This run uses the IHP SG13G2 PDK with a modified .lib file. The gates' delay, capacitance and power values were changed, so the results differ from those of the original IHP SG13G2. The other PDK files (.lef, .gds, wire RC) are unchanged.

## config.mk

```make
export PLATFORM = ihp-sg13g2
export DESIGN_NAME = skew_monitor
export DESIGN_NICKNAME = d
export VERILOG_FILES = /design/src/rtl/skew_monitor.sv
export SDC_FILE = /design/constraint.sdc
export NUM_CORES = 1
export LEC_CHECK = 0
export ABC_AREA = 1
export BUFFER_PORTS_ARGS = -buffer_cell sg13g2_buf_2
export CAP_MARGIN = 20
export CELL_PAD_IN_SITES_DETAIL_PLACEMENT = 1
export CELL_PAD_IN_SITES_GLOBAL_PLACEMENT = 1
export CORE_MARGIN = 20
export CORE_UTILIZATION = 45
export CTS_CLUSTER_DIAMETER = 30
export DETAILED_ROUTE_END_ITERATION = 8
export GPL_ROUTABILITY_DRIVEN = 0
export LIB_FILES = /design/modified/sg13g2_stdcell_typ_1p20V_25C.lib
export PLACE_DENSITY_LB_ADDON = 0.05
export SLEW_MARGIN = 40
export SYNTH_ARGS = -nofsm -noshare
export SYNTH_HDL_FRONTEND = slang
export SYNTH_SLANG_ARGS = --single-unit
```

## constraint.sdc

```tcl
create_clock -name clk -period 0.94 [get_ports clk]
set_input_delay 0.188 -clock clk [delete_from_list [all_inputs] [get_ports clk]]
set_output_delay 0.188 -clock clk [all_outputs]
set_load 0.1 [all_outputs]
```

## src/rtl/skew_monitor.sv

```systemverilog
// rtl/skew_monitor.sv - rising-edge skew measurement between two asynchronous square waves
module skew_monitor #(
    parameter int CNT_W       = 8,
    parameter int SYNC_STAGES = 2,
    parameter int TIMEOUT     = 255
) (
    input  logic             clk,
    input  logic             rst_n,
    input  logic             en,
    input  logic             sig_a,
    input  logic             sig_b,
    output logic [CNT_W-1:0] skew,
    output logic             b_lags,
    output logic             skew_valid,
    output logic             timeout,
    output logic             busy
);

    typedef enum logic [1:0] {IDLE, ARMED, CNT_B, CNT_A} state_t;

    localparam logic [CNT_W-1:0] TO_VAL = CNT_W'(TIMEOUT);

    state_t                 state, state_nxt;
    logic [SYNC_STAGES-1:0] sync_a, sync_b;
    logic                   hist_a, hist_b;
    logic                   rise_a, rise_b;
    logic [CNT_W-1:0]       cnt, cnt_nxt;
    logic [CNT_W-1:0]       meas_val;
    logic                   meas_go, meas_lag, expire;

    always_ff @(posedge clk) begin
        if (!rst_n) begin
            sync_a <= '0;
            sync_b <= '0;
            hist_a <= 1'b0;
            hist_b <= 1'b0;
        end else begin
            sync_a <= {sync_a[SYNC_STAGES-2:0], sig_a};
            sync_b <= {sync_b[SYNC_STAGES-2:0], sig_b};
            hist_a <= sync_a[SYNC_STAGES-1];
            hist_b <= sync_b[SYNC_STAGES-1];
        end
    end

    assign rise_a = sync_a[SYNC_STAGES-1] & ~hist_a;
    assign rise_b = sync_b[SYNC_STAGES-1] & ~hist_b;

    always_ff @(posedge clk) begin
        if (!rst_n) state <= IDLE;
        else        state <= state_nxt;
    end

    always_comb begin
        state_nxt = state;
        if (!en) begin
            state_nxt = IDLE;
        end else begin
            case (state)
                IDLE:  state_nxt = ARMED;
                ARMED: begin
                    if (rise_a && !rise_b)      state_nxt = CNT_B;
                    else if (rise_b && !rise_a) state_nxt = CNT_A;
                end
                CNT_B: begin
                    if (rise_b)             state_nxt = ARMED;
                    else if (!rise_a && cnt == TO_VAL) state_nxt = ARMED;
                end
                CNT_A: begin
                    if (rise_a)             state_nxt = ARMED;
                    else if (!rise_b && cnt == TO_VAL) state_nxt = ARMED;
                end
                default: state_nxt = IDLE;
            endcase
        end
    end

    // A completing edge wins over a restart edge and over the timeout check.
    always_comb begin
        cnt_nxt  = '0;
        meas_go  = 1'b0;
        meas_val = cnt;
        meas_lag = 1'b0;
        expire   = 1'b0;
        busy     = (state == CNT_B) || (state == CNT_A);
        if (en) begin
            case (state)
                ARMED: begin
                    if (rise_a && rise_b) begin
                        meas_go  = 1'b1;
                        meas_val = '0;
                    end else if (rise_a || rise_b) begin
                        cnt_nxt = CNT_W'(1);
                    end
                end
                CNT_B: begin
                    if (rise_b) begin
                        meas_go  = 1'b1;
                        meas_lag = 1'b1;
                    end else if (rise_a) begin
                        cnt_nxt = CNT_W'(1);
                    end else if (cnt == TO_VAL) begin
                        expire = 1'b1;
                    end else begin
                        cnt_nxt = cnt + CNT_W'(1);
                    end
                end
                CNT_A: begin
                    if (rise_a) begin
                        meas_go = 1'b1;
                    end else if (rise_b) begin
                        cnt_nxt = CNT_W'(1);
                    end else if (cnt == TO_VAL) begin
                        expire = 1'b1;
                    end else begin
                        cnt_nxt = cnt + CNT_W'(1);
                    end
                end
                default: cnt_nxt = '0;
            endcase
        end
    end

    always_ff @(posedge clk) begin
        if (!rst_n) begin
            cnt        <= '0;
            skew       <= '0;
            b_lags     <= 1'b0;
            skew_valid <= 1'b0;
            timeout    <= 1'b0;
        end else begin
            cnt        <= cnt_nxt;
            skew_valid <= meas_go;
            timeout    <= expire;
            if (meas_go) begin
                skew   <= meas_val;
                b_lags <= meas_lag;
            end
        end
    end

endmodule

```

## ihp-sg13g2_excerpts/config.mk

```make
# Excerpt of ihp-sg13g2/config.mk
# A value set with ?= is a default, which the design's own settings replace.
export DONT_USE_CELLS += \
sg13g2_lgcp_1 \
sg13g2_sighold \
sg13g2_slgcp_1 \
sg13g2_dfrbp_2
export IO_PLACER_V ?= Metal2
export IO_PLACER_H ?= Metal3
export MIN_ROUTING_LAYER    ?= Metal2
export MAX_ROUTING_LAYER    ?= Metal5
```

## ihp-sg13g2_excerpts/tech.lef

```lef
# Excerpt of ihp-sg13g2/lef/sg13g2_tech.lef
LAYER Metal1
  TYPE ROUTING ;
  DIRECTION HORIZONTAL ;
  PITCH 0.42 ;
  WIDTH 0.16 ;
END Metal1
LAYER Metal2
  TYPE ROUTING ;
  DIRECTION VERTICAL ;
  PITCH 0.48 ;
  WIDTH 0.20 ;
END Metal2
LAYER Metal3
  TYPE ROUTING ;
  DIRECTION HORIZONTAL ;
  PITCH 0.42 ;
  WIDTH 0.20 ;
END Metal3
LAYER Metal4
  TYPE ROUTING ;
  DIRECTION VERTICAL ;
  PITCH 0.48 ;
  WIDTH 0.20 ;
END Metal4
LAYER Metal5
  TYPE ROUTING ;
  DIRECTION HORIZONTAL ;
  PITCH 0.42 ;
  WIDTH 0.20 ;
END Metal5
# Excerpt of ihp-sg13g2/lef/sg13g2_stdcell.lef
SITE CoreSite
  CLASS CORE ;
  SIZE 0.48 BY 3.78 ;
END CoreSite
```

## ihp-sg13g2_excerpts/setRC.tcl

```tcl
# Excerpt of ihp-sg13g2/setRC.tcl
# Resistance in kohm and capacitance in pF, per um of wire. Final timing uses extracted values instead.
set_layer_rc -layer Metal2 -resistance 2.53519E-03 -capacitance 1.69121E-04
set_layer_rc -layer Metal3 -resistance 1.54329E-03 -capacitance 1.82832E-04
set_layer_rc -layer Metal4 -resistance 6.31424E-04 -capacitance 1.66454E-04
set_layer_rc -layer Metal5 -resistance 6.84051E-04 -capacitance 8.57431E-05
set_wire_rc -signal -resistance 2.07259E-03 -capacitance 1.73072E-04
set_wire_rc -clock -resistance 2.48603E-03 -capacitance 1.44812E-04
```

## ihp-sg13g2_excerpts/modified/cells.lib

```liberty
/* Modified .lib (not the original IHP SG13G2 values) */
/* Excerpt of the modified library that the flow read. Cells: for some kinds of gate, the type with
   the most total area after synthesis (run 1). Some cells of the worst setup path after layout (run
   1) are included. Delay tables are given for some arcs of that path, cut to the rows and columns
   near its slews and loads. Of an arc's conditions, only those that set its delay on the path are
   kept. Further tables are examples, with their first few index points only. Everything else is
   left out. */
/* /design/modified/sg13g2_stdcell_typ_1p20V_25C.lib (modified) */
library (sg13g2_stdcell_typ_1p20V_25C) {
  delay_model : table_lookup;
  capacitive_load_unit (1,pf);
  leakage_power_unit : "1pW";
  time_unit : "1ns";
  voltage_unit : "1V";
  nom_voltage : 1.2;
  power_lut_template (POWER_7x7ds1) {
    variable_1 : input_transition_time;
    variable_2 : total_output_net_capacitance;
  }
  lu_table_template (TIMING_DELAY_7x7ds1) {
    variable_1 : input_net_transition;
    variable_2 : total_output_net_capacitance;
  }
  power_lut_template (passive_POWER_7x1ds1) {
    variable_1 : input_transition_time;
  }
  cell (sg13g2_a22oi_1) {
    area : 10.8486;
    cell_leakage_power : 97.2055;
    pin (Y) {
      direction : "output";
      function : "!((A1*A2)+(B1*B2))";
      timing () {
        related_pin : "B2";
        timing_sense : negative_unate;
        timing_type : combinational;
        when : "(A1 * !A2)";
        cell_rise (TIMING_DELAY_7x7ds1) {
          index_1 ("0.0186, 0.0966");
          index_2 ("0.001, 0.0234, 0.039");
          values ( \
            "0.0410565, 0.152285, 0.227924", \
            "0.0644434, 0.181989, 0.25792" \
          );
        }
      }
    }
    pin (A1) {
      direction : "input";
      capacitance : 0.00291739;
    }
    pin (A2) {
      direction : "input";
      capacitance : 0.00290995;
    }
    pin (B1) {
      direction : "input";
      capacitance : 0.0028556;
    }
    pin (B2) {
      direction : "input";
      capacitance : 0.00283447;
    }
  }
  cell (sg13g2_and2_1) {
    area : 9.072;
    cell_leakage_power : 133.482;
    pin (X) {
      direction : "output";
      function : "(A*B)";
      timing () {
        related_pin : "A";
        timing_sense : positive_unate;
        timing_type : combinational;
        cell_rise (TIMING_DELAY_7x7ds1) {
          index_1 ("0.0186, 0.0966, 0.174");
          index_2 ("0.001, 0.0234, 0.039");
          values ( \
            "0.0477342, 0.097259, 0.128725", \
            "0.0709108, 0.121136, 0.152548", \
            "0.0861199, 0.13694, 0.168515" \
          );
        }
      }
    }
    pin (A) {
      direction : "input";
      capacitance : 0.0022883;
    }
    pin (B) {
      direction : "input";
      capacitance : 0.00228251;
    }
  }
  cell (sg13g2_buf_8) {
    area : 23.5872;
    cell_leakage_power : 505.664;
    pin (X) {
      direction : "output";
      function : "A";
      timing () {
        related_pin : "A";
        timing_sense : positive_unate;
        timing_type : combinational;
        cell_fall (TIMING_DELAY_7x7ds1) {
          index_1 ("0.0186, 0.0966");
          index_2 ("0.001, 0.1872, 0.312");
          values ( \
            "0.0806922, 0.164588, 0.210307", \
            "0.128253, 0.213697, 0.259493" \
          );
        }
      }
    }
    pin (A) {
      direction : "input";
      capacitance : 0.00779486;
    }
  }
  cell (sg13g2_dfrbpq_1) {
    area : 48.9888;
    cell_leakage_power : 342.046;
    pin (Q) {
      direction : "output";
      function : "IQ";
      timing () {
        related_pin : "CLK";
        timing_sense : non_unate;
        timing_type : rising_edge;
        cell_rise (TIMING_DELAY_7x7ds1) {
          index_1 ("0.0186, 0.0966");
          index_2 ("0.001, 0.0234");
          values ( \
            "0.114108, 0.161736", \
            "0.141535, 0.189582" \
          );
        }
      }
    }
    pin (CLK) {
      direction : "input";
      capacitance : 0.00193878;
      internal_power () {
        rise_power (passive_POWER_7x1ds1) {
          index_1 ("0.0186, 0.0966");
          values ( \
            "0.00894791, 0.00863501" \
          );
        }
      }
    }
    pin (D) {
      direction : "input";
      capacitance : 0.000993734;
    }
    pin (RESET_B) {
      direction : "input";
      capacitance : 0.00356066;
    }
    ff (IQ,IQN) {
      clear : "RESET_B'";
      clocked_on : "CLK";
      next_state : "D";
    }
  }
  cell (sg13g2_inv_1) {
    area : 5.4432;
    cell_leakage_power : 35.9118;
    pin (Y) {
      direction : "output";
      function : "!(A)";
      internal_power () {
        related_pin : "A";
        rise_power (POWER_7x7ds1) {
          index_1 ("0.0186, 0.0966");
          index_2 ("0.001, 0.0234, 0.039");
          values ( \
            "0.00171576, 0.00220636, 0.00219961", \
            "0.00171525, 0.00193326, 0.00201989" \
          );
        }
      }
    }
    pin (A) {
      direction : "input";
      capacitance : 0.00189252;
    }
  }
  cell (sg13g2_inv_4) {
    area : 10.8864;
    pin (Y) {
      direction : "output";
      function : "!(A)";
      timing () {
        related_pin : "A";
        timing_sense : negative_unate;
        timing_type : combinational;
        cell_fall (TIMING_DELAY_7x7ds1) {
          index_1 ("0.0186, 0.0966");
          index_2 ("0.001, 0.0936, 0.156");
          values ( \
            "0.0118732, 0.0526434, 0.0780684", \
            "0.0233456, 0.0859042, 0.113563" \
          );
        }
      }
    }
    pin (A) {
      direction : "input";
      capacitance : 0.00740593;
    }
  }
  cell (sg13g2_nand2_1) {
    area : 7.2576;
    cell_leakage_power : 50.3723;
    pin (Y) {
      direction : "output";
      function : "!(A*B)";
    }
    pin (A) {
      direction : "input";
      capacitance : 0.00213559;
    }
    pin (B) {
      direction : "input";
      capacitance : 0.00220381;
    }
  }
  cell (sg13g2_nand4_1) {
    area : 10.8864;
    pin (Y) {
      direction : "output";
      function : "!(A*B*C*D)";
      timing () {
        related_pin : "A";
        timing_sense : negative_unate;
        timing_type : combinational;
        cell_fall (TIMING_DELAY_7x7ds1) {
          index_1 ("0.0186, 0.0966");
          index_2 ("0.001, 0.0234");
          values ( \
            "0.0571422, 0.23621", \
            "0.0832838, 0.269501" \
          );
        }
      }
    }
    pin (A) {
      direction : "input";
      capacitance : 0.00212456;
    }
    pin (B) {
      direction : "input";
      capacitance : 0.00222765;
    }
    pin (C) {
      direction : "input";
      capacitance : 0.00224151;
    }
    pin (D) {
      direction : "input";
      capacitance : 0.00221951;
    }
  }
  cell (sg13g2_nor2_1) {
    area : 7.2576;
    cell_leakage_power : 48.9249;
    pin (Y) {
      direction : "output";
      function : "!(A+B)";
      internal_power () {
        related_pin : "B";
        rise_power (POWER_7x7ds1) {
          index_1 ("0.0186, 0.0966");
          index_2 ("0.001, 0.0234");
          values ( \
            "0.0015888, 0.00188597", \
            "0.00152947, 0.00170581" \
          );
        }
      }
    }
    pin (A) {
      direction : "input";
      capacitance : 0.00218929;
    }
    pin (B) {
      direction : "input";
      capacitance : 0.00210172;
    }
  }
  cell (sg13g2_nor2_2) {
    area : 10.8864;
    pin (Y) {
      direction : "output";
      function : "!(A+B)";
      timing () {
        related_pin : "B";
        timing_sense : negative_unate;
        timing_type : combinational;
        cell_rise (TIMING_DELAY_7x7ds1) {
          index_1 ("0.0186, 0.0966");
          index_2 ("0.001, 0.0234");
          values ( \
            "0.0375837, 0.120174", \
            "0.0624177, 0.161223" \
          );
        }
      }
    }
    pin (A) {
      direction : "input";
      capacitance : 0.00417839;
    }
    pin (B) {
      direction : "input";
      capacitance : 0.00403511;
    }
  }
  cell (sg13g2_o21ai_1) {
    area : 9.072;
    cell_leakage_power : 121.574;
    pin (Y) {
      direction : "output";
      function : "!((A1+A2)*B1)";
      timing () {
        related_pin : "B1";
        timing_sense : negative_unate;
        timing_type : combinational;
        when : "(!A1 * A2)";
        cell_rise (TIMING_DELAY_7x7ds1) {
          index_1 ("0.0966, 0.174, 0.3294");
          index_2 ("0.001, 0.0234");
          values ( \
            "0.0474924, 0.139893", \
            "0.0593867, 0.174278", \
            "0.0762442, 0.229497" \
          );
        }
      }
    }
    pin (A1) {
      direction : "input";
      capacitance : 0.0032704;
    }
    pin (A2) {
      direction : "input";
      capacitance : 0.00324038;
    }
    pin (B1) {
      direction : "input";
      capacitance : 0.00311334;
    }
  }
  cell (sg13g2_tiehi) {
    area : 7.2576;
    cell_leakage_power : 37.743;
    pin (L_HI) {
      direction : "output";
      function : "1";
    }
  }
  cell (sg13g2_xnor2_1) {
    area : 14.5152;
    cell_leakage_power : 142.18;
    pin (Y) {
      direction : "output";
      function : "!(A^B)";
      timing () {
        related_pin : "A";
        timing_sense : non_unate;
        timing_type : combinational;
        cell_rise (TIMING_DELAY_7x7ds1) {
          index_1 ("0.0186, 0.0966, 0.174");
          index_2 ("0.001, 0.0234");
          values ( \
            "0.0674512, 0.231155", \
            "0.101603, 0.271043", \
            "0.122819, 0.305495" \
          );
        }
      }
    }
    pin (A) {
      direction : "input";
      capacitance : 0.00449743;
    }
    pin (B) {
      direction : "input";
      capacitance : 0.00407065;
    }
  }
}
```

Results with the modified .lib:
---- Cells and area after synthesis (run 1), for the excerpt's cell types ----
cells by type
  cell type                     number  area (sq um)
  dfrbpq_1                      27      1322.7
  nor2_1                        15      108.9
  inv_1                         19      103.4
  a22oi_1                       8       86.8
  nand2_1                       9       65.3
  nor2_2                        6       65.3
  and2_1                        5       45.4
  nand4_1                       4       43.5
  buf_8                         1       23.6
  o21ai_1                       2       18.1
  xnor2_1                       1       14.5
  inv_4                         1       10.9
  tiehi                         1       7.3
  types not in the excerpt (7)  26      243.1
  total                         125     2158.8

---- Worst setup path after layout (run 1), arc by arc ----
Extracted parasitics: loads include the wires, and delays are computed at the effective capacitance, not at the whole load.
start of the path
  path kind ............................... flip-flop to flip-flop
  clock arrival at the launching flip-flop .. 0.2610 ns
arc by arc
  cell type  timing arc  transitions  wire delay to the input (ns)  input transition (ns)  fanout  load capacitance (pF)  arc delay (ns)  arrival at the output (ns)
  dfrbpq_1   CLK->Q      rise->rise   0.0000                        0.0747                 1       0.0086                 0.1500          0.4110
  inv_4      A->Y        rise->fall   0.0001                        0.0325                 2       0.0087                 0.0176          0.4286
  nor2_2     B->Y        fall->rise   0.0001                        0.0110                 4       0.0136                 0.0808          0.5095
  nand4_1    A->Y        rise->fall   0.0001                        0.0855                 2       0.0093                 0.1484          0.6580
  o21ai_1    B1->Y       fall->rise   0.0001                        0.1391                 2       0.0155                 0.1216          0.7797
  nor2_2     A->Y        rise->fall   0.0001                        0.1751                 2       0.0114                 0.1085          0.8883
  buf_8      A->X        fall->fall   0.0001                        0.0686                 8       0.0392                 0.1283          1.0166
  a22oi_1    B2->Y       fall->rise   0.0010                        0.0392                 1       0.0059                 0.0717          1.0893
  nor2_2     B->Y        rise->fall   0.0001                        0.0733                 1       0.0027                 0.0438          1.1332
at the end point
  arrival ................................. 1.1332 ns
  data required time ...................... 1.1207 ns
  path slack .............................. -0.0125 ns

Results with the modified .lib:
==> reports/summary.txt, run 1 <==
r2r endpoint - skew[3]$_SDFFE_PN0P_
leading area contributor after synthesis - dfrbpq_1
power share of the sequential group - 78.8%
most frequent cells in the layout - 27 x tiehi, 26 x dfrbpq_1, 16 x buf_2
#FFs+latches synth - 27
TritonCTS buffer count - 5
Comb power frac - 3.4%
f_max - 1.05 GHz
GRT Util Overall - 4.75%
WS Path Type - flop to flop
synth warn - 1
Final Hold Viols - 0
Clock Latency Late Sink - 280 ps
Final Cycle Share - 101%
worst hold path class - primary input to flop
DIE AREA - 11900 sq um
CP required - 1120 ps
Cell Int Power - 0.00136 W
Clk network pwr share - 17.8%
leakage power - 65.0 nW
Max IR drop VDD - 3250 uV
vias - 981
Critical Path Sink Type - flop
Sw Share - 14.9%
hpwl dp - 3060 um
Hold Startpoint - sig_b
I/O pins - 17
Avg Inst Size Synth - 17.3 sq um
hold slack - 59.3 ps
RSZ-0062 raised after global routing - yes
Synth cell types - 20
Initial Utilization - 49.0%
share of cells above drive strength 1 - 24.3%
commonest non-fill, non-tap cell in the layout - tiehi
Fin Clk Skew - 14.6 ps
Reg-to-Reg Start - sync_b[1]$_SDFF_PN0_
Pins Over Slew Limit - 0
Cells after Synth - 125
Layout area overhead - 26.6%
fin nets - 191
Remaining DRCs - 0
setup ws final - -12.5 ps
number of global-route vias before repair - 1008
fraction of the mapped netlist area in simple logic gates - 23.2%
initial antenna violation count - 0
synth top area cells - dfrbpq_1 61%, nor2_1 5.0%, inv_1 4.8%
Power Density - 583 nW/um^2
run status - finished, violations left
Worst-Margin Slew - 280 ps
DP Worst Slack - -24.8 ps
Worst Path Max Fanout - 8
Hold Path Stages - 2
pin count of the biggest net entering global routing - 9
Slew HR - 88.8%
worst hold endpoint - sync_b[0]$_SDFF_PN0_
TritonCTS clock tree - done
CTS HTree Levels - 2
antenna-violating nets left - 0
Antenna diodes - 0
pins over their fanout limit - 0
post-DR wirelength/cell - 21.4 um
Tmin final - 953 ps
Seq/Total Area, Yosys - 61.3%
core area - 4410 sq um
failing checks - setup timing
clk slew on worst S/H paths - 70 ps
P_sw - 0.000238 W
TAP cells - 0
clock sinks - 27
Synth top area share - 61.3%
final setup violation count - 5
Post-Syn Area - 2160 sq um
first-pass GRT wire length - 6110 um
R2R depth - 8
Initial DRC Count - 50
CTS Root Cell - buf_2
largest family of logic cells by synthesized area - simple AND/OR/NAND/NOR gates
CP startpoint kind - flop
Final Routed Wirelength - 3960 um
grt ovf - 0
max-cap viol count - 0
Avg Vias per Cell - 5.30
XOR/XNOR Fraction of Synth Area - 0.672%
final core utilization - 61.9%
drt first pass iters - 4
chip width - 109 um
I/O Buffers - 16
Power Total - 0.00159 W
R2R Setup Slk - -10 ps
Fill cells - 294
Sum Neg Setup Slack - -37.7 ps
chip height - 109 um
Compound-Gate Fraction of Synth Area - 7.80%
Rows - 17
Worst EP arrival - 1130 ps
Max clock buf depth - 2
mux contribution to synthesized area - 0%
[metal layers]
layer / track usage (%) / vias up / wire length (um)
Metal3: 7.20 / 25 / 1650
Metal2: 12.3 / 432 / 2160
Metal5: 0 / - / 0
Metal4: 0.160 / 0 / 149
Metal1: - / 524 / -
[kinds of logic after synthesis]
group | Yosys count
buf+inv | 22
xor+xnor | 1
simple gates | 57
compound gates | 17
flops | 27
other cells | 1
[power groups by stage]
stage	Clock (W)	Combinational, W	Sequential [W]
finish	0.000284	0.0000545	0.00126
global route	0.000328	0.0000623	0.00125
CTS	0.000299	0.0000477	0.00125
detailed placement	0	0.0000467	0.00129
global placement	0	0.0000442	0.00129
floorplan	0	0.0000281	0.00129
[flip-flops by register name, indices dropped and copies added, names as in the netlist]
signal and cells:
skew_valid 1, hist_b 1, hist_a 1, state 2, timeout 1, sync_b 2, b_lags 1, sync_a 2
cnt 8, skew 8
[per-stage QoR]
step	instances	area, sq um
5_1_grt	185	2730
3_5_place_dp	173	2540
4_1_cts	179	2610
3_3_place_gp	173	2540
6_report	185	2730
2_1_floorplan	151	2350
[cell usage after synthesis (all sizes together)]
master   n
nor4     1
xnor2    1
nand2    9
nand3    7
nand4    4
nand2b   3
a21oi    7
a22oi    8
and3     2
nor3     5
tiehi    1
and2     5
dfrbpq  27
nor2    21
o21ai    2
inv     20
buf      2
[area by class of cell]
| cell class | count | area [sq um] | area share [%] |
|---|---|---|---|
| Sequential cell | 27 | 1320 | 48.5 |
| Timing Repair Buffer | 30 | 314 | 11.5 |
| Clock buffer | 6 | 52.6 | 1.93 |
| Tie cell | 27 | 196 | 7.17 |
| Multi-Input combinational cell | 75 | 722 | 26.4 |
| Inverter | 20 | 123 | 4.52 |
[worst max-delay path by stage]
stage                               start                    to  slack (ps)
CTS                  sync_b[1]$_SDFF_PN0_  skew[5]$_SDFFE_PN0P_           2
global placement                       en  skew[4]$_SDFFE_PN0P_          40
floorplan           state[1]$_SDFFE_PN0P_  skew[2]$_SDFFE_PN0P_          30
detailed placement                     en  skew[5]$_SDFFE_PN0P_         -20
global route         sync_b[1]$_SDFF_PN0_  skew[5]$_SDFFE_PN0P_         -80
finish               sync_b[1]$_SDFF_PN0_  skew[3]$_SDFFE_PN0P_         -10
[worst max-delay path: stages (launching register included)]
cell and delay (ps):
dfrbpq_1 150, inv_4 20, nor2_2 80, nand4_1 150
o21ai_1 120, nor2_2 110, buf_8 130, a22oi_1 70
nor2_2 40
[repair_timing]
action | CTS | global route
setup endpoints to repair | 5 | 20
hold buffers | 0 | 0
setup buffers | 0 | 6
gates resized for setup | 3 | 19
cloned | 0 | 0
pin swaps | 0 | 6
Note: power is estimated with default switching activity, not from simulation.
==> run 2: changes to the inputs <==
- CELL_PAD_IN_SITES_DETAIL_PLACEMENT: 1 -> 2
- CELL_PAD_IN_SITES_GLOBAL_PLACEMENT: 1 -> 2
- CORE_ASPECT_RATIO: not set -> 1.5
- CORE_UTILIZATION: 45 -> 37
Results with the modified .lib:
==> run 2 against run 1 <==
  * Core utilization decreased by 13 points
  * Non-clock buffer count is 1 higher
  * Maximum frequency decreased by 2.5%
  * Largest cell class unchanged
  * The run still ends with setup timing unresolved
  * Critical endpoint is now skew[2]$_SDFFE_PN0P_
==> reports/summary.txt, run 2 (synthesis gave the netlist of run 1 again) <==
run status - finished, violations left
failing checks - setup timing
Clock Latency Late Sink - 250 ps
top flop regs - cnt: 8 flops, skew: 8 flops
share of cells above drive strength 1 - 22.9%
Cells after DPL - 176
CTS HTree Levels - 2
Hold Startpoint - sig_a
DP Worst Slack - -19.7 ps
DIE AREA - 13700 sq um
RSZ-0062 raised after global routing - yes
R2R depth - 8
f_max - 1.02 GHz
drt first pass iters - 4
Critical Path Sink Type - flop
pin count of the biggest net entering global routing - 9
cts hold-fix bufs - 0
global-route Metal2 utilization - 13.9%
GR Layer Usage Metal4 - 0%
initial antenna violation count - 0
CTS Root Cell - buf_4
chip height - 134 um
Metal3 usage - 6.09%
post-DR wirelength/cell - 24.4 um
Tmin final - 977 ps
most frequent cells in the layout - 27 x tiehi, 26 x dfrbpq_1, 19 x inv_1, 19 x buf_2
Initial DRC Count - 51
Worst Path Max Fanout - 4
TritonCTS buffer count - 5
Fin Clk Skew - 9.01 ps
Antenna diodes - 0
clk slew on worst S/H paths - 60 ps
Rows - 24
Power Density - 621 nW/um^2
chip width - 102 um
Metal4 Wirelength - 79 um
Initial Utilization - 38.4%
vias - 993
CP required - 1100 ps
worst hold endpoint - sync_a[0]$_SDFF_PN0_
hold slack - 79.1 ps
Max clock buf depth - 2
grt ovf - 0
Layout area overhead - 26.1%
fin cells - 188
Avg Vias per Cell - 5.28
final core utilization - 48.5%
Metal2 WL - 2920 um
hpwl dp - 3550 um
Final Cycle Share - 104%
Hold Path Stages - 2
I/O pins - 17
commonest non-fill, non-tap cell in the layout - tiehi
Final Routed Wirelength - 4580 um
clock sinks - 27
Remaining DRCs - 0
GRT Util Overall - 4.70%
first-pass GRT wire length - 6910 um
pins over their fanout limit - 0
antenna-violating nets left - 0
setup ws final - -36.9 ps
CP startpoint kind - flop
Final Hold Viols - 0
max-cap viol count - 0
WL Metal3 - 1580 um
TritonCTS clock tree - done
worst hold path class - primary input to flop
fin nets - 192
Reg-to-Reg Start - sync_b[1]$_SDFF_PN0_
Pins Over Slew Limit - 0
GRT busiest layer - Metal2
number of global-route vias before repair - 1040
Max IR drop VDD - 8320 uV
Sum Neg Setup Slack - -76.1 ps
Worst-Margin Slew - 277 ps
Worst EP arrival - 1130 ps
R2R Setup Slk - -40 ps
I/O Buffers - 16
r2r endpoint - skew[2]$_SDFFE_PN0P_
final setup violation count - 6
core area - 5620 sq um
Slew HR - 88.9%
WS Path Type - flop to flop
TAP cells - 0
leakage power - 120 nW
==> run 2: area by class of cell <==
cell class | instances | area, sq um
tie | 27 | 196
clock inverter | 2 | 10.9
clock buffer | 6 | 79.8
fill | 380 | 2890
inverter | 20 | 118
sequential | 27 | 1320
timing repair buffer | 31 | 267
multi-input combinational | 75 | 728
==> run 2: worst max-delay path, stage by stage (launching register included) <==
cell	delay, ps
dfrbpq_1	140
inv_4	20
nor2_2	80
nand4_1	170
o21ai_1	100
nor2_2	90
buf_2	140
a22oi_1	90
nor2_2	50
==> run 2: where the power goes <==
group          total (W)  internal, W  switching [W]
logic          0.0000546    0.0000159      0.0000387
clock network   0.000372     0.000161       0.000211
registers        0.00126      0.00126     0.00000336
total            0.00169      0.00144       0.000253
==> run 2: per-layer routing <==
layer | up-vias | share of wire [%]
Metal5 | - | 0
Metal4 | 0 | 1.7
Metal3 | 13 | 34
Metal2 | 449 | 64
Metal1 | 531 | -
==> run 2: metrics by stage <==
step,area (sq um),total power (W)
floorplan,2350,0.00132
global placement,2550,0.00133
detailed placement,2550,0.00133
CTS,2650,0.00170
global route,2720,0.00175
finish,2720,0.00169
==> run 2: worst max-delay path by stage <==
stage	from	endpoint	slack [ps]	cells after the start
finish	sync_b[1]$_SDFF_PN0_	skew[2]$_SDFFE_PN0P_	-40	8
global route	sync_b[1]$_SDFF_PN0_	skew[0]$_SDFFE_PN0P_	-120	8
CTS	sync_b[1]$_SDFF_PN0_	skew[1]$_SDFFE_PN0P_	-5	7
detailed placement	sync_a[1]$_SDFF_PN0_	skew[5]$_SDFFE_PN0P_	-20	8
global placement	sync_a[1]$_SDFF_PN0_	skew[3]$_SDFFE_PN0P_	8	8
floorplan	state[1]$_SDFFE_PN0P_	skew[2]$_SDFFE_PN0P_	30	6
==> run 2: repair_timing <==
| action | in CTS | in global routing |
|---|---|---|
| resized for setup | 1 | 13 |
| pin swaps | 0 | 2 |
| setup endpoints to repair | 7 | 14 |
| setup buffers | 0 | 4 |
==> run 3: changes to the inputs <==
- ABC_AREA: 1 -> not set
- CORE_UTILIZATION: 37 -> 38
Results with the modified .lib:
==> run 3 against run 2 <==
  * Non-clock buffer count is 8 lower
  * Register-to-register slack better by 150 ps
  * Hold slack worse by 3.5 ps
  * Largest power group unchanged
  * Sequential power hardly changed
  * Clock power is 5% lower
  * Final area is 1.1% lower
  * The run now ends clean
  * Clock skew is 4.7 ps lower
  * Final cell count is 7.4% lower
  * Die area is 1.3% higher
==> reports/summary.txt, run 3 <==
initial antenna violation count - 0
worst hold path class - primary input to flop
synth warn - 1
Seq/Total Area, Yosys - 58.5%
Cells after Synth - 125
synth cell count leaders - 27 x dfrbpq_1, 13 x nand3_1, 12 x a21oi_1
R2R Setup Slk - 110 ps
CP required - 750 ps
Remaining DRCs - 0
Post-Syn Area - 2260 sq um
TritonCTS buffer count - 5
#FFs+latches synth - 27
Tmin final - 878 ps
Clock Latency Late Sink - 250 ps
Power Density - 626 nW/um^2
Multi-input gate area - 865 sq um
area post-placement - 2590 sq um
vias - 943
total stage count of the critical path - 1
GRT Util Overall - 4.64%
post-DR wirelength/cell - 25.2 um
Antenna diodes - 0
Worst-Margin Slew - 305 ps
Hold Startpoint - sig_b
fin nets - 180
Reg-to-Reg Start - sync_b[1]$_SDFF_PN0_
R2R depth - 3
antenna-violating nets left - 0
Initial Utilization - 39.9%
top flop regs - cnt: 8 flops, skew: 8 flops
f_max - 1.14 GHz
slowest CP cell - buf_4
TritonCTS clock tree - done
Rows - 24
Max clock buf depth - 2
fin cells - 174
Sw Share - 14.7%
Avg Vias per Cell - 5.42
pins over their fanout limit - 0
chip width - 103 um
CTS Root Cell - buf_4
Worst Path Max Fanout - 7
I/O Buffers - 16
Cells after DPL - 167
CP startpoint kind - flop
Fin Clk Skew - 4.34 ps
Fill cells - 388
critical path's top delay family - buffers and inverters
Cell Int Power - 0.00144 W
share of cells above drive strength 1 - 14.4%
WL Metal3 - 1550 um
r2r endpoint - state[0]$_SDFFE_PN0P_
Synth cell types - 27
Sum Neg Setup Slack - 0 ps
first-pass GRT wire length - 6900 um
hpwl dp - 3440 um
Synth top area share - 58.5%
clk slew on worst S/H paths - 60 ps
Most used DFF post-synth - dfrbpq_1
final setup violation count - 0
leading area contributor after synthesis - dfrbpq_1
run status - finished, final reports clean
FF/Latch Area - 1320 sq um
Hold Path Stages - 2
RSZ-0062 raised after global routing - no
pin count of the biggest net entering global routing - 9
Slew HR - 87.8%
Max IR drop VDD - 5050 uV
max-cap viol count - 0
CP bufs+invs - 1
Worst path max stage delay - 250 ps
Metal2 WL - 2800 um
Layout area overhead - 19.2%
I/O pins - 17
grt ovf - 0
Metal4 Wirelength - 21 um
DIE AREA - 13800 sq um
Final Routed Wirelength - 4380 um
WS Path Type - flop to output port
count leader, synth - dfrbpq_1
design area - 2690 sq um
Final Hold Viols - 0
Final Cycle Share - 93.4%
Initial DRC Count - 39
number of global-route vias before repair - 1057
Comb power frac - 3.9%
P_sw - 0.000249 W
Worst EP arrival - 690 ps
worst hold endpoint - sync_b[0]$_SDFF_PN0_
Critical Path Sink Type - output port
most frequent cells in the layout - 27 x dfrbpq_1, 27 x tiehi, 16 x buf_2
Pins Over Slew Limit - 0
clock sinks - 27
Clk network pwr share - 21.0%
core area - 5660 sq um
TAP cells - 0
drt first pass iters - 4
Avg Inst Size Synth - 18.1 sq um
leakage power - 122 nW
power share of the sequential group - 75.2%
worst path cell trace - buf_4
synth top area cells - dfrbpq_1 59%, nand3_1 5.2%, a21oi_1 4.8%
CTS HTree Levels - 2
chip height - 134 um
[run 3: worst max-delay path by stage]
stage / slack [ps] / from / to
2_1_floorplan: 40 / state[1]$_SDFFE_PN0P_ / cnt[3]$_SDFF_PN0_
4_1_cts: 40 / sync_b[1]$_SDFF_PN0_ / skew[5]$_SDFFE_PN0P_
5_1_grt: 3 / state[1]$_SDFFE_PN0P_ / busy
3_5_place_dp: 30 / rst_n / cnt[4]$_SDFF_PN0_
3_3_place_gp: 80 / rst_n / cnt[6]$_SDFF_PN0_
6_report: 60 / state[1]$_SDFFE_PN0P_ / busy
[run 3: cells by family after synthesis]
| kind of cell | share of synthesized area, % |
|---|---|
| AND/OR/NAND/NOR | 22.7 |
| flip-flops | 58.5 |
| AO/OA/AOI/OAI | 10.0 |
| buffers and inverters | 3.05 |
| XOR/XNOR | 4.49 |
| multiplexers | 0.883 |
| other | 0.321 |
[run 3: layer usage]
metal	vias to the layer above	GRT usage [%]	part of all wire, %
Metal5	-	0	0
Metal4	0	0	0.48
Metal3	7	5.86	35
Metal2	410	13.9	64
Metal1	526	-	-
[run 3: cell type report]
type | count | share of cell area [%]
clock buffer | 6 | 2.96
sequential | 27 | 49.1
multi-input combinational | 89 | 32.1
tie | 27 | 7.27
timing repair buffer | 23 | 8.15
inverter | 2 | 0.404
[run 3: per-stage QoR]
| stage | util [%] | power [W] | worst slack, ps | hold WS [ps] |
|---|---|---|---|---|
| after CTS | 47.2 | 0.00170 | 37.7 | 67.8 |
| final | 47.6 | 0.00169 | 61.7 | 75.5 |
| after floorplan | - | 0.00133 | 35.8 | 177 |
| after global placement | 45.7 | 0.00134 | 78.7 | 182 |
| after detailed placement | 45.7 | 0.00135 | 34.9 | 182 |
| after global routing | 47.6 | 0.00174 | 2.99 | 57.5 |
[run 3: repair_timing]
item | in CTS | in global routing
setup endpoints to repair | 1 | 8
hold buffers | 0 | 0
resized for setup | 1 | 0
endpoints found under the hold margin | 0 | 0
pin swaps | 0 | 1
setup buffers | 0 | 1
[run 3: power by group through the flow]
| stage | clock network [W] | registers, W | logic [W] |
|---|---|---|---|
| final | 0.000354 | 0.00127 | 0.0000651 |
| after global routing | 0.000404 | 0.00127 | 0.0000738 |
| after CTS | 0.000371 | 0.00127 | 0.0000594 |
| after detailed placement | 0 | 0.00129 | 0.0000590 |
| after global placement | 0 | 0.00129 | 0.0000569 |
| after floorplan | 0 | 0.00129 | 0.0000376 |
